===== src/rtl/riscv_bp_pkg.sv =====
// Shared types for the branch prediction unit and its EX-stage tracker.
package riscv_bp_pkg;

  typedef enum logic [1:0] {
    STRONG_NT = 2'b00,
    WEAK_NT   = 2'b01,
    WEAK_T    = 2'b11,
    STRONG_T  = 2'b10
  } bp_pred_t;

  function automatic logic bp_taken(bp_pred_t p);
    return p[1];
  endfunction

endpackage


===== src/rtl/riscv_bp_perfcnt.sv =====
// Wrapping performance counter with synchronous clear that beats increment.
module riscv_bp_perfcnt #(
  parameter int XLEN = 32
) (
  input  logic            clk_i,
  input  logic            rst_ni,
  input  logic            inc_i,
  input  logic            clr_i,
  output logic [XLEN-1:0] cnt_o
);

  logic [XLEN-1:0] r_cnt;

  always_ff @(posedge clk_i or negedge rst_ni) begin
    if (!rst_ni)    r_cnt <= '0;
    else if (clr_i) r_cnt <= '0;
    else if (inc_i) r_cnt <= r_cnt + XLEN'(1);
  end

  assign cnt_o = r_cnt;

endmodule


===== src/rtl/riscv_bp_track.sv =====
// Carries the ID-stage prediction into EX, owns global history and drives
// the prediction RAM write side when a conditional branch resolves.
module riscv_bp_track
  import riscv_bp_pkg::*;
#(
  parameter int XLEN           = 32,
  parameter int HAS_BPU        = 0,
  parameter int BP_GLOBAL_BITS = 2
) (
  input  logic                      clk_i,
  input  logic                      rst_ni,
  input  logic [1:0]                bp_bp_predict_i,
  input  logic                      id_valid_i,
  input  logic                      id_stall_i,
  input  logic                      id_flush_i,
  input  logic                      ex_stall_i,
  input  logic                      ex_flush_i,
  input  logic                      ex_branch_i,
  input  logic                      ex_btaken_i,
  input  logic                      cnt_clr_i,
  output logic [BP_GLOBAL_BITS-1:0] bu_bp_history_o,
  output logic [1:0]                bu_bp_predict_o,
  output logic                      bu_bp_btaken_o,
  output logic                      bu_bp_update_o,
  output logic                      ex_mispredict_o,
  output logic [XLEN-1:0]           cnt_branch_o,
  output logic [XLEN-1:0]           cnt_mispredict_o
);

  bp_pred_t                  r_pred;
  logic                      r_vld;
  logic [BP_GLOBAL_BITS-1:0] r_hist;
  logic [BP_GLOBAL_BITS-1:0] w_hist_nxt;
  logic                      w_bubble;
  logic                      w_resolve;
  logic                      w_mispredict;
  bp_pred_t                  w_pred_in;

  assign w_bubble  = id_stall_i | id_flush_i | ~id_valid_i;
  assign w_pred_in = (HAS_BPU != 0) ? bp_pred_t'(bp_bp_predict_i) : STRONG_NT;

  // Prediction is kept while bubbled so the EX port never sees garbage.
  always_ff @(posedge clk_i or negedge rst_ni) begin
    if (!rst_ni) begin
      r_vld  <= 1'b0;
      r_pred <= STRONG_NT;
    end else if (ex_flush_i) begin
      r_vld  <= 1'b0;
    end else if (!ex_stall_i) begin
      if (w_bubble) begin
        r_vld  <= 1'b0;
      end else begin
        r_vld  <= 1'b1;
        r_pred <= w_pred_in;
      end
    end
  end

  assign w_resolve    = r_vld & ex_branch_i & ~ex_stall_i & ~ex_flush_i;
  assign w_mispredict = w_resolve & (bp_taken(r_pred) ^ ex_btaken_i);

  if (BP_GLOBAL_BITS == 1) begin : g_hist1
    assign w_hist_nxt = ex_btaken_i;
  end else begin : g_histn
    assign w_hist_nxt = {r_hist[BP_GLOBAL_BITS-2:0], ex_btaken_i};
  end

  // Output shows pre-update history during the resolve cycle (RAM write index).
  always_ff @(posedge clk_i or negedge rst_ni) begin
    if (!rst_ni)        r_hist <= '0;
    else if (w_resolve) r_hist <= w_hist_nxt;
  end

  riscv_bp_perfcnt #(.XLEN(XLEN)) u_cnt_branch (
    .clk_i  (clk_i),
    .rst_ni (rst_ni),
    .inc_i  (w_resolve),
    .clr_i  (cnt_clr_i),
    .cnt_o  (cnt_branch_o)
  );

  riscv_bp_perfcnt #(.XLEN(XLEN)) u_cnt_mispredict (
    .clk_i  (clk_i),
    .rst_ni (rst_ni),
    .inc_i  (w_mispredict),
    .clr_i  (cnt_clr_i),
    .cnt_o  (cnt_mispredict_o)
  );

  assign bu_bp_history_o = r_hist;
  assign bu_bp_predict_o = r_pred;
  assign bu_bp_btaken_o  = ex_btaken_i;
  assign bu_bp_update_o  = w_resolve & (HAS_BPU != 0);
  assign ex_mispredict_o = w_mispredict;

endmodule

===== config.mk =====
export PLATFORM = ihp-sg13g2
export DESIGN_NAME = riscv_bp_track
export DESIGN_NICKNAME = d
export VERILOG_FILES = /design/src/rtl/riscv_bp_pkg.sv /design/src/rtl/riscv_bp_perfcnt.sv /design/src/rtl/riscv_bp_track.sv
export SDC_FILE = /design/constraint.sdc
export NUM_CORES = 1
export LEC_CHECK = 0
export BUFFER_PORTS_ARGS = -buffer_cell sg13g2_buf_2
export CAP_MARGIN = 10
export CORE_AREA = 24 24 120 147
export DETAILED_ROUTE_END_ITERATION = 6
export DIE_AREA = 0 0 144 171
export MAX_ROUTING_LAYER = Metal4
export PLACE_DENSITY = 0.91
export SLEW_MARGIN = 40
export SYNTH_ARGS = -nofsm -noshare
export SYNTH_HDL_FRONTEND = slang
export SYNTH_SLANG_ARGS = --single-unit

===== constraint.sdc =====
create_clock -name clk_i -period 2.1 [get_ports clk_i]
set_clock_uncertainty 0.2 [all_clocks]
set_input_delay 0.42 -clock clk_i [delete_from_list [all_inputs] [get_ports clk_i]]
set_output_delay 0.42 -clock clk_i [all_outputs]
set_load 0.05 [all_outputs]

==> flow_metrics.env, run 1 <==
export IMPL_vdd_ir_drop_worst_mv=3.77
export IMPL_design_area_um2=7520
export IMPL_regArea_um2=3280
export IMPL_crit_start="ex_flush_i"
export IMPL_synth_top_cell_area_share_pct=53.2
export IMPL_leakagePower_nw=278
export IMPL_synthCells=350
export IMPL_wl_per_cell_um=26.0
export IMPL_total_power_w=0.00275
export IMPL_worst_slew_margin_rel_pct=85.2
export IMPL_crit_type="input port to primary output"
export IMPL_drv_fanout=1
export IMPL_grt_start_max_net_pins=17
export IMPL_clock_latency_ps=340
export IMPL_grt_pass1_wl_um=19800
export IMPL_ys_warn_count=1
export IMPL_cp_max_fo=7
export IMPL_hold_viol=0
export IMPL_setup_viol=0
export IMPL_worstReg2RegEnd="u_cnt_branch.cnt_o[29]"
export IMPL_boundaryPins=83
export IMPL_rows=31
export IMPL_ys_top_cells_by_area="dfrbpq_1 (53%), xor2_1 (8.2%), nor2_1 (6.2%)"
export IMPL_gp_congestion=0.630
export IMPL_cp_slowest_stage_delay_ps=360
export IMPL_yosys_area_top_type="dfrbpq_1"
export IMPL_cts_root_buf="buf_4"
export IMPL_drv_cap=0
export IMPL_overflow=0
export IMPL_synth_seq_cells=67
export IMPL_numCtsBuffers=17
export IMPL_portBuffers=77
export IMPL_crit_chain="dlygate4sd3_1, buf_2, or2_2, nor3_2, buf_8"
export IMPL_core_um2=11200
export IMPL_synthesis_area_um2=6170
export IMPL_dieArea_um2=24600
export IMPL_diodes=0
export IMPL_multi_input_area_um2=2690
export IMPL_die_y_um=171
export IMPL_htreeDepth=4
export IMPL_nNetsFinal=481
export IMPL_period_needed_ps=2070
export IMPL_cp_end_kind="primary output"
export IMPL_vias_per_cell=5.95
export IMPL_dieWidth_um=144
export IMPL_drc_errors=0
export IMPL_r2r_slack_ps=410
export IMPL_yosysMostFrequentCell="dfrbpq_1"
export IMPL_syn2layout_area_growth_pct=21.8
export IMPL_num_vias=2854
export IMPL_clk_path_buf_depth=2
export IMPL_dpl_hpwl_um=9710
export IMPL_worstPathRequired_ps=1480
export IMPL_grt_pass1_vias=2847
export IMPL_slew_violations=0
export IMPL_slowest_stage="dlygate4sd3_1"
export IMPL_path_clk_slew_ps=30
export IMPL_ant_nets=0
export IMPL_dpl_cell_area_um2=6990
export IMPL_r2r_cells=5
export IMPL_status="complete, but fails checks"
export IMPL_clock_fmax_ghz=0.484
export IMPL_avgSynthCellArea_um2=17.6
export IMPL_cts_sinks=67
export IMPL_seq_area_frac_synth_pct=53.2
export IMPL_n_tap_cell=0
export IMPL_cp_data_arrival_time_ps=1450
export IMPL_startpoint_type="input port"
export IMPL_start_util_pct=54.9
export IMPL_antenna_found_initial=0
export IMPL_grt_total_usage_pct=10.0
export IMPL_fin_crit_sh_pct=98.4
export IMPL_synth_common_cells="dfrbpq_1 (67), nor2_1 (53), xor2_1 (35)"
export IMPL_fillers=530
export IMPL_cts_tree="built"
export IMPL_worst_pin_slew_ps=371
export IMPL_hp_class="input port to flop"
export IMPL_first_iter_violations=165
export IMPL_violations="fanout limit"
export IMPL_yosysUniqueCellTypes=27
export IMPL_power_density_nw_per_um2=366
export IMPL_wirelength_um=12500
export IMPL_r2r_start="u_cnt_branch.cnt_o[6]"
export IMPL_drive_above_1_share_pct=22.3
export IMPL_synth_main_ff_cell="dfrbpq_1"
export IMPL_worstSetupEndpoint="ex_mispredict_o"
export IMPL_final_core_utilization_pct=66.8
export IMPL_drt_pass1_iter_count=4
## flip-flops by register name (all words and copies together) (netlist names)
| register | cells |
|---|---|
| bu_bp_history_o | 2 |
| u_cnt_branch.cnt_o | 32 |
| u_cnt_mispredict.cnt_o | 32 |
| r_vld | 1 |
## worst max-delay path, delay by kind of cell
family | cells | cell delay [ps]
buf+inv | 3 | 590
simple gates | 2 | 420
## metrics by stage
stage,std cells,TNS [ps],worst slack (ps),hold WS [ps]
3_5_place_dp,445,0,216,101
3_3_place_gp,445,0,279,92.8
2_1_floorplan,352,0,236,99.5
4_1_cts,476,0,3.96,71.2
5_1_grt,480,-11.8,-11.8,86.6
6_report,480,0,33.5,81.5
## cells in the final DEF, fill, tap and decap left out
master         netlist  routed
a21oi_1             16      16
nand2_1             17      17
nor4_2               6       6
nor4_1               4       4
nor3_1               6       6
and3_1               4       4
nor3_2               3       3
inv_1                9      22
o21ai_1             14      14
buf_1               15      37
buf_8                0      17
or2_2                0       1
nor2b_1              3       3
nand2_2              2       2
or2_1                2       1
tielo                1       3
dlygate4sd3_1        0       1
or4_1                2       2
nand4_1             27      27
mux2_1               2       2
nand3_1             28      28
buf_2                2      77
xor2_1              35      35
or3_1               12      12
dfrbpq_1            67      67
buf_4                1       1
nor2_1              53      53
nand2b_1             2       2
xnor2_1             13      13
and2_1               4       4
## per-layer routing
| layer | vias up | routed length, um | global-route usage [%] | part of all wire [%] |
|---|---|---|---|---|
| Metal1 | 1512 | - | - | - |
| Metal2 | 1304 | 7460 | 20.4 | 60 |
| Metal5 | - | 0 | - | 0 |
| Metal3 | 38 | 4910 | 9.71 | 39 |
| Metal4 | 0 | 132 | 0 | 1.1 |
## worst min path at each step
stage,from,to,depth (start not counted)
floorplan,r_vld,r_vld,2
global placement,u_cnt_mispredict.cnt_o[26],u_cnt_mispredict.cnt_o[26],2
detailed placement,u_cnt_mispredict.cnt_o[26],u_cnt_mispredict.cnt_o[26],2
CTS,id_flush_i,r_vld,4
global route,id_flush_i,r_vld,4
finish,id_flush_i,r_vld,4
## kinds of logic after synthesis
| logic type | count (synthesis) | synth area share [%] |
|---|---|---|
| AND/OR/NAND/NOR | 175 | 27.3 |
| XOR/XNOR | 48 | 11.3 |
| flip-flops | 67 | 53.2 |
| other | 1 | 0.118 |
| buffers and inverters | 27 | 3.09 |
| AO/OA/AOI/OAI | 30 | 4.41 |
| multiplexers | 2 | 0.588 |
## power by group
part	switching (W)	internal, W
clock	0.000363	0.000592
combinational	0.0000470	0.0000156
sequential	0.00000152	0.00173
## repair_timing
item,4_1_cts,5_1_grt
hold buffers,1,0
endpoints found under the hold margin,1,0
setup endpoints to repair,0,1
setup buffers,0,4
resized for setup,0,3
## area by class of cell
cell class	instances	share of cell area [%]
flip-flops and latches	67	43.7
multi-input cells	255	35.8
repair buffers	116	13.4
clock buffers	17	5.21
clock inverters	13	0.941
inverters	9	0.652
tie cells	3	0.290
Power figures use the tool's default switching activity.
==> run 2: changes to the inputs <==
--- a/config.mk
+++ b/config.mk
@@ -7,11 +7,12 @@
 export LEC_CHECK = 0
 export BUFFER_PORTS_ARGS = -buffer_cell sg13g2_buf_2
 export CAP_MARGIN = 10
-export CORE_AREA = 24 24 120 147
+export CORE_AREA = 24 24 119 146
+export CTS_BUF_LIST = sg13g2_buf_4 sg13g2_buf_8
 export DETAILED_ROUTE_END_ITERATION = 6
-export DIE_AREA = 0 0 144 171
+export DIE_AREA = 0 0 143 170
 export MAX_ROUTING_LAYER = Metal4
-export PLACE_DENSITY = 0.91
+export PLACE_DENSITY = 0.92
 export SLEW_MARGIN = 40
 export SYNTH_ARGS = -nofsm -noshare
 export SYNTH_HDL_FRONTEND = slang
==> flow_metrics.env, run 2 (synthesized netlist as in run 1, its figures left out) <==
export IMPL_status="complete, but fails checks"
export IMPL_violations="fanout limit"
export IMPL_crit_type="flop to flop"
export IMPL_worst_slew_margin_rel_pct=87.1
export IMPL_drt_pass1_iter_count=4
export IMPL_grt_setup_unrepaired="no"
export IMPL_cts_root_buf="buf_4"
export IMPL_rows=31
export IMPL_hp_class="input port to flop"
export IMPL_worst_slack_ps=309
export IMPL_cp_end_kind="flop"
export IMPL_drv_fanout=1
export IMPL_power_density_nw_per_um2=368
export IMPL_hold_viol=0
export IMPL_final_cell_mix="buf_2 (80), dfrbpq_1 (67), nor2_1 (53)"
export IMPL_fin_crit_sh_pct=85.3
export IMPL_vdd_ir_drop_worst_mv=3.51
export IMPL_grt_total_usage_pct=10.5
export IMPL_start_util_pct=55.7
export IMPL_place_ws_ps=135
export IMPL_cts_sinks=67
export IMPL_num_vias=2867
export IMPL_clock_fmax_ghz=0.558
export IMPL_dpl_cell_area_um2=7000
export IMPL_setup_viol=0
export IMPL_grt_pass1_wl_um=20300
export IMPL_cp_data_arrival_time_ps=1800
export IMPL_cp_slowest_stage_delay_ps=350
export IMPL_vias_per_cell=6.02
export IMPL_ant_nets=0
export IMPL_overflow=0
export IMPL_grt_start_max_net_pins=17
export IMPL_wl_metal3_um=4750
export IMPL_design_area_um2=7480
export IMPL_slew_violations=0
export IMPL_leakagePower_nw=271
export IMPL_crit_chain="nand3_1, nor4_2, nand4_1, or3_1, a21oi_1"
export IMPL_first_iter_violations=231
export IMPL_gp_congestion=0.650
export IMPL_drv_cap=0
export IMPL_critPathTopFamily="simple AND/OR/NAND/NOR gates"
export IMPL_path_buf_inv=0
export IMPL_setup_tns_final_ps=0
export IMPL_cp_max_fo=6
export IMPL_startpoint_type="flop"
export IMPL_boundaryPins=83
export IMPL_wl_metal4_um=283
export IMPL_die_y_um=170
export IMPL_period_needed_ps=1790
export IMPL_worstPathRequired_ps=2110
export IMPL_clk_path_buf_depth=2
export IMPL_portBuffers=77
export IMPL_nNetsFinal=477
export IMPL_grt_pass1_vias=2914
export IMPL_dieWidth_um=143
export IMPL_post_cts_setup_buffers=0
export IMPL_drive_above_1_share_pct=22.7
export IMPL_core_um2=11100
export IMPL_layout_commonest_cell="buf_2"
export IMPL_n_tap_cell=0
export IMPL_slowest_stage="nand4_1"
export IMPL_cts_tree="built"
export IMPL_antenna_found_initial=0
export IMPL_wl_metal2_um=7840
export IMPL_dpl_hpwl_um=10000
export IMPL_dieArea_um2=24300
export IMPL_drc_errors=0
export IMPL_numCtsBuffers=17
export IMPL_htreeDepth=4
export IMPL_diodes=0
export IMPL_wl_per_cell_um=27.0
export IMPL_syn2layout_area_growth_pct=21.1
export IMPL_clock_latency_ps=340
export IMPL_worst_pin_slew_ps=324
export IMPL_wirelength_um=12900
export IMPL_path_clk_slew_ps=30
run 2: changes by cell type in the layout (fill, tap and decap cells not counted):
| cell | delta |
|---|---|
| buf_1 | -6 |
| buf_8 | -1 |
| buf_2 | +3 |
| or2_2 | -1 |
| or2_1 | +1 |
run 2: area by class of cell:
| class | instances | area [um2] |
|---|---|---|
| clock buffers | 17 | 392 |
| clock inverters | 13 | 70.8 |
| fillers | 514 | 3610 |
| inverters | 9 | 49.0 |
| multi-input cells | 255 | 2690 |
| flip-flops and latches | 67 | 3280 |
| tie cells | 3 | 21.8 |
| repair buffers | 112 | 967 |
run 2: through the flow:
step           utilization, %  instances  total power (W)  hold WS, ps
2_1_floorplan               -        352          0.00178         99.5
3_3_place_gp             63.1        445          0.00181         95.1
3_5_place_dp             63.1        445          0.00181         97.0
4_1_cts                  67.5        476          0.00276         78.4
5_1_grt                  67.5        476          0.00283         87.9
6_report                 67.5        476          0.00275         94.6
run 2: path summary, 6_finish.rpt:
kind                                             from                          to  slack (ps)  cells past startpoint
setup / recovery                u_cnt_branch.cnt_o[6]      u_cnt_branch.cnt_o[26]         310                      5
hold / removal                             id_flush_i                       r_vld          90                      4
setup reg to reg                u_cnt_branch.cnt_o[6]      u_cnt_branch.cnt_o[26]         310                      5
hold reg to reg            u_cnt_mispredict.cnt_o[26]  u_cnt_mispredict.cnt_o[26]         110                      2
max in group asynchronous                      rst_ni          bu_bp_history_o[1]        1050                      3
min in group asynchronous                      rst_ni  u_cnt_mispredict.cnt_o[30]         110                      1
run 2: where the power goes:
group | total [W] | switching [W] | internal, W
clock network | 0.000956 | 0.000364 | 0.000592
logic | 0.0000640 | 0.0000480 | 0.0000159
registers | 0.00173 | 0.00000173 | 0.00173
run 2: per-layer routing:
layer / track usage, % / vias to the layer above / share of wire (%)
Metal5: - / - / 0
Metal4: 0 / 0 / 2.2
Metal2: 21.9 / 1305 / 61
Metal1: - / 1504 / -
Metal3: 9.85 / 58 / 37
run 2: worst reg2reg max path: cells and delay by family, from the launching register on:
family	cells	stage delay, ps
AOI/OAI and AO/OA	1	90
DFF	1	230
and+or+nand+nor	4	1150
run 2: repair_timing:
| item | CTS | global route |
|---|---|---|
| hold buffers | 1 | 0 |
| endpoints found under the hold margin | 1 | 0 |
| resized for setup | 0 | 0 |
